--- config.mk ---
export PLATFORM = ihp-sg13g2
export DESIGN_NAME = mac_accumulator
export DESIGN_NICKNAME = d
export VERILOG_FILES = /design/src/rtl/mac_accumulator.sv
export SDC_FILE = /design/constraint.sdc
export NUM_CORES = 1
export LEC_CHECK = 0
export BUFFER_PORTS_ARGS = -buffer_cell sg13g2_buf_4
export CAP_MARGIN = 20
export CORE_MARGIN = 22
export CORE_UTILIZATION = 55
export CTS_CLUSTER_SIZE = 7
export DETAILED_ROUTE_END_ITERATION = 8
export PLACE_DENSITY_LB_ADDON = 0.1
export REMOVE_ABC_BUFFERS = 1
export SLEW_MARGIN = 10
export SYNTH_ARGS = -nofsm -noshare
export SYNTH_HDL_FRONTEND = slang
export SYNTH_SLANG_ARGS = --single-unit
--- constraint.sdc ---
create_clock -name clk -period 6.6 [get_ports clk]
set_input_delay 0.66 -clock clk [delete_from_list [all_inputs] [get_ports clk]]
set_output_delay 0.66 -clock clk [all_outputs]
set_load 0.02 [all_outputs]
--- src/rtl/mac_accumulator.sv ---
// mac_accumulator: valid/ready multiply-accumulate stage emitting one sum per operand vector; define MAC_ACC_SATURATE_EN to clamp acc on carry instead of wrapping
module mac_accumulator #(
  parameter int DATA_WIDTH = 8,
  parameter int ACC_WIDTH  = 24,
  parameter int MAX_TERMS  = 16,
  localparam int CW = $clog2(MAX_TERMS + 1)
) (
  input  logic                  clk,
  input  logic                  rst,
  input  logic [DATA_WIDTH-1:0] a,
  input  logic [DATA_WIDTH-1:0] b,
  input  logic                  in_valid,
  input  logic                  in_last,
  output logic                  in_ready,
  output logic [ACC_WIDTH-1:0]  acc_out,
  output logic                  out_valid,
  input  logic                  out_ready,
  output logic                  overflow,
  output logic [CW-1:0]         term_count
);
  typedef enum logic {ACCUM, DONE} state_t;
  state_t state, state_nxt;
  logic [ACC_WIDTH-1:0] acc, acc_nxt;
  logic [2*DATA_WIDTH-1:0] prod;
  logic [ACC_WIDTH:0] sum;
  logic [CW-1:0] cnt_nxt;
  logic first, xfer, eov, carry;
  assign prod = {{DATA_WIDTH{1'b0}}, a} * {{DATA_WIDTH{1'b0}}, b};
  assign sum = {1'b0, first ? {ACC_WIDTH{1'b0}} : acc} + {{(ACC_WIDTH + 1 - 2*DATA_WIDTH){1'b0}}, prod};
  assign carry = sum[ACC_WIDTH];
`ifdef MAC_ACC_SATURATE_EN
  assign acc_nxt = carry ? {ACC_WIDTH{1'b1}} : sum[ACC_WIDTH-1:0];
`else
  assign acc_nxt = sum[ACC_WIDTH-1:0];
`endif
  assign cnt_nxt = first ? CW'(1) : term_count + 1'b1;
  assign eov = in_last || (cnt_nxt == CW'(MAX_TERMS));
  assign xfer = in_valid && in_ready;
  assign acc_out = acc;
  always_ff @(posedge clk)
    state <= rst ? ACCUM : state_nxt;
  always_comb
    state_nxt = (state == ACCUM) ? ((xfer && eov) ? DONE : ACCUM) : (out_ready ? ACCUM : DONE);
  always_comb begin
    in_ready  = (state == ACCUM);
    out_valid = (state == DONE);
  end
  always_ff @(posedge clk) begin
    if (rst) begin
      acc        <= '0;
      first      <= 1'b1;
      overflow   <= 1'b0;
      term_count <= '0;
    end else if (xfer) begin
      acc        <= acc_nxt;
      first      <= eov;
      overflow   <= (!first && overflow) || carry;
      term_count <= cnt_nxt;
    end
  end
endmodule

# After elaboration in Yosys (flattened, before gate mapping)
# Index checks and enable logic that the tools add are counted.
[word_totals]
register_bits = 32
wordCells = 21
inputBits = 21
out_inout_bits = 32
[op_classes]
n_reduce_logical = 6
mul = 1
n_eq_ne = 1
add_sub_neg = 2
bitwise_logic = 1
n_mux = 5
[op_table]
columns = ["op", "count"]
rows = [
  ["$add A24 B16 Y25", 1],
  ["$mux W24", 1],
  ["$mul A8 B8 Y16", 1],
  ["$add A5 B1 Y5 const B", 1],
  ["$eq A5 B5 Y1 const B", 1],
  ["$mux W5", 1],
  ["$logic_and A1 B1 Y1", 3],
  ["$mux W1", 3],
  ["$logic_or A1 B1 Y1", 2],
  ["$logic_not A1 Y1", 1],
  ["$not A1 Y1", 1],
]

# Logic depth before layout (Yosys ltp)
[depth]
ltp_word = 7
mapped_depth = 20
depth_no_buf = 15

# Worst setup path after synthesis
# OpenSTA, ideal clock, no wires.
[synth_path]
path_type = "in2reg"
start = "in b[4]"
end = "reg acc[22], in the netlist acc_out[22]"
path_stages = 18
setup_time_ps = 122
t_required_ps = 6478
n_path_buf = 3
path_slack_ps = 3575
arrival_time_ps = 2903
path_cell_list = "buf_4 buf_4 nand4_1 o21ai_1 xor2_1 a21oi_1 a22oi_1 xnor2_1 a221oi_1 or3_1 and2_1 buf_2 a21o_1 a221oi_1 nor4_2 o21ai_1 nand2b_1 mux2_1"
[synth_via]
elab_chain_cells = 2
[synth_lines]
columns = ["item", "line", "source"]
rows = [
  ["start, declared", "11", "input logic [DATA_WIDTH-1:0] b,"],
  ["$mul A8 B8 Y16", "28", "assign prod = {{DATA_WIDTH{1'b0}}, a} * {{DATA_WIDTH{1'b0}}, b};"],
  ["$add A24 B16 Y25", "29", "assign sum = {1'b0, first ? {ACC_WIDTH{1'b0}} : acc} + {{(ACC_WIDTH + 1 - 2*DATA_WIDTH){1'b0}}, prod};"],
  ["end signal, assigned", "55", "acc <= acc_nxt;"],
  ["end, declared", "23", "logic [ACC_WIDTH-1:0] acc, acc_nxt;"],
]
# No other way between the ends.
# A chain may end at the register's enable or synchronous reset.

# Final worst setup path
[layout_path]
start = "in a[4]"
end = "reg acc[21], in the netlist acc_out[21]"
[layout_via]
elab_chain_cells = 2
[layout_lines]
columns = ["item", "line", "source"]
rows = [
  ["start, declared", "10", "input logic [DATA_WIDTH-1:0] a,"],
  ["$mul A8 B8 Y16", "28", ""],
  ["$add A24 B16 Y25", "29", ""],
]
# No other way between the ends.

==> flow_summary_export.csv <==
group,metric,value,unit
pwr,pwr-share-comb,59.2,%
logic_synthesis,yosysSeqAreaShare,15.88,%
layout,fin_util,59.35,%
sta,hold_ws,0.3290,ns
worst_setup_path,crit_path_start_kind,"input port",
layout,finalNonFillerCells,908,
logic_synthesis,syn_inst,834,
logic_synthesis,avgSynthCellArea,11.83,sq um
place,place_area,10350,sq um
worst_setup_path,crit_path_end_kind,"flop",
sta,drv_fanout,0,
drt,drtIter0Drc,312,
pwr,ir_drop,1286,uV
worst_setup_path,cp-startpoint,"a[4]",
pwr,seqPwrFrac,31.1,%
drt,detail-route-antenna-nets,0,
cts,h-tree-depth,3,
cts,cts_num_sinks,32,
outcome,outcome,"complete, no violations",
global_route,track_usage,8.876,%
pwr,internal-power,0.0005957,W
floorplan,die_w,178.0,um
global_route,grt-ovfl-total,0,
logic_synthesis,synth_top_area_share,15.88,%
place,dpl.cell_count,899,
cts,cts_tree,"built",
drt,finalWirelength,20420,um
logic_synthesis,synth_area_leader_cell,"dfrbpq_1",
global_route,gr-usage-metal2,23.92,%
hold_path,hold_path.class,"flop to flop",
sta,hold_viol_final,0,
logic_synthesis,ys_types,38,
sta,tightest_slew,0.3905,ns
floorplan,ios,53,
place,hpwl,17130,um
global_route,grtUsagemetal4,0,%
global_route,busiest_layer,"Metal2",
place,port_buffers,52,
layout,fin_area,10480,sq um
worst_setup_path,r2r_start,"first",
sta,max_slew_margin,84.43,%
cts,cts_buffers,9,
cts,cts_resized,0,
sta,min_period,3.454,ns
global_route,grt.metal3_usage,12.92,%
floorplan,n_tap_cell,0,
layout,nets,931,
worst_setup_path,crit_type,"input port to flop",
place,gp_congestion,0.5281,
pwr,power_leakage,487.6,nW
logic_synthesis,yosys_warnings,1,
cts,postCtsSetupBuffers,0,
layout,drive_above_1_share,8.260,%
cts,clkTransAtPathRegs,0.04,ns
logic_synthesis,ys.flop_type,"dfrbpq_1",
layout,syn2layout_area_growth,6.158,%
drt,drc,0,
logic_synthesis,synth-seq-cells,32,
logic_synthesis,yosysMostFrequentCell,"nand2_1",
layout,fill_cells,1053,
global_route,grt_start_max_net_pins,9,
pwr,p_switching,0.0004233,W
global_route,grt_pass1_vias,5441,
floorplan,coreArea,17650,sq um
floorplan,die_y,178.0,um
cts,cts_root_buf,"buf_4",
sta,rsz0062_at_grt,"false",
pwr,clkPwrFrac,9.7,%
sta,finClkSkew,0.003347,ns
sta,timing.fmax,289.5,MHz
sta,drv_slew,0,
logic_synthesis,synth.top_cells.by_count,"118 x nand2_1, 94 x xnor2_1, 74 x nor2_1, 74 x o21ai_1, 59 x a21oi_1",
job,cap_violations,0,
floorplan,die-area,31670,sq um
cts,postCtsHoldBufs,0,
sta,post-route-period-util,52.34,%
cts,clock_path_buffers,2,
worst_setup_path,critical_path_required,6.70,ns
global_route,grt_first_pass_wirelength,33710,um
drt,vias,5664,
worst_setup_path,cp.arrival,3.56,ns
pwr,p_per_area,97.29,nW/um^2
hold_path,holdCritStartpoint,"acc_out[11]",
drt,vias_per_cell,6.238,
sta,setup_tns,0,ns
worst_setup_path,critPathMaxFanout,8,
floorplan,start_util,55.91,%
logic_synthesis,yosys-top-cells-area,"dfrbpq_1 16%, xnor2_1 14%, nand2_1 8.7%",
drt,firstDrtPassIters,4,
drt,post_drt_wl_per_cell,22.49,um
layout,diodes,0,
global_route,grt_antenna_before_repair,0,
sta,setup_violations,0,
pwr,switching_share,41.52,%
floorplan,rows,35,
logic_synthesis,syn-cell-area,9870,sq um
cts,clock_latency,0.22,ns
==> cells by family after synthesis <==
group,share of synthesized area [%]
AOI/OAI and AO/OA,19.68
muxes,1.838
xor gates and xnor gates,19.41
and+or+nand+nor,33.20
buffers and inverters,9.909
DFF,15.88
other,0.07354
==> routing by layer <==
layer   wire length [um]  up-vias
Metal1                 -     2954
Metal2             11210     2563
Metal3              8485      145
Metal4               698        2
Metal5                33        -
==> power by group through the flow <==
stage | combinational (W) | sequential (W) | clock, W
after floorplan | 0.000438 | 0.000327 | 0
after global placement | 0.000577 | 0.000321 | 0
after detailed placement | 0.000596 | 0.000322 | 0
after CTS | 0.000597 | 0.000319 | 0.000102
after global routing | 0.000665 | 0.000321 | 0.000110
final | 0.000603 | 0.000317 | 0.0000991
==> per-stage QoR <==
stage | setup WS, ns | total power [W]
floorplan | 3.716 | 0.0007645
global placement | 3.108 | 0.0008978
detailed placement | 2.973 | 0.0009173
CTS | 3.207 | 0.001019
global route | 2.966 | 0.001096
finish | 3.146 | 0.001019
==> flip-flops by register name (all words and copies together), names as in the netlist <==
name        cells
overflow        1
out_valid       1
term_count      5
acc_out        24
first           1
==> cells in the final DEF, fill, tap and decap left out, types with 3 or more instances in the layout <==
| master | count |
|---|---|
| dfrbpq_1 | 32 |
| buf_4 | 61 |
| buf_1 | 46 |
| nor4_1 | 6 |
| a22oi_1 | 21 |
| a221oi_1 | 20 |
| and3_1 | 12 |
| tiehi | 32 |
| inv_1 | 26 |
| nor4_2 | 3 |
| nor2b_2 | 3 |
| nand2_2 | 4 |
| xnor2_1 | 94 |
| or3_1 | 7 |
| nand4_1 | 15 |
| xor2_1 | 38 |
| a21o_1 | 16 |
| or2_1 | 18 |
| mux2_1 | 10 |
| nor2b_1 | 18 |
| a21oi_1 | 59 |
| nor3_1 | 26 |
| nand2b_1 | 21 |
| o21ai_1 | 74 |
| nand2_1 | 118 |
| and2_1 | 25 |
| nand3_1 | 20 |
| nor2_1 | 74 |
==> area by class of cell <==
| cell class | count | area (sq um) | share of cell area, % |
|---|---|---|---|
| clock buffer | 9 | 130.6 | 1.247 |
| inverter | 26 | 141.5 | 1.351 |
| multi-input combinational | 711 | 7317 | 69.84 |
| sequential | 32 | 1568 | 14.96 |
| tie | 32 | 232.2 | 2.216 |
| timing repair buffer | 98 | 1089 | 10.39 |
==> worst max-delay path, stage by stage <==
cell and delay, ns:
buf_4 0.07, buf_1 0.15, buf_1 0.20, nand2_1 0.10, xor2_1 0.11, xnor2_1 0.21
xnor2_1 0.32, and2_1 0.18, nor3_1 0.07, nor4_2 0.16, xnor2_1 0.15, a21oi_1 0.10
nand3_1 0.16, a221oi_1 0.29, nor4_2 0.13, o21ai_1 0.20, mux2_1 0.20, nand2b_1 0.08
==> path summary, 6_finish.rpt <==
| check | slack (ns) | to | cells after the start |
|---|---|---|---|
| max reg2reg | 3.52 | acc_out[22] | 16 |
| max | 3.15 | acc_out[21] | 18 |
| min | 0.33 | acc_out[11] | 2 |
| min reg2reg | 0.33 | acc_out[11] | 2 |
(Power assumes the default switching activity.)
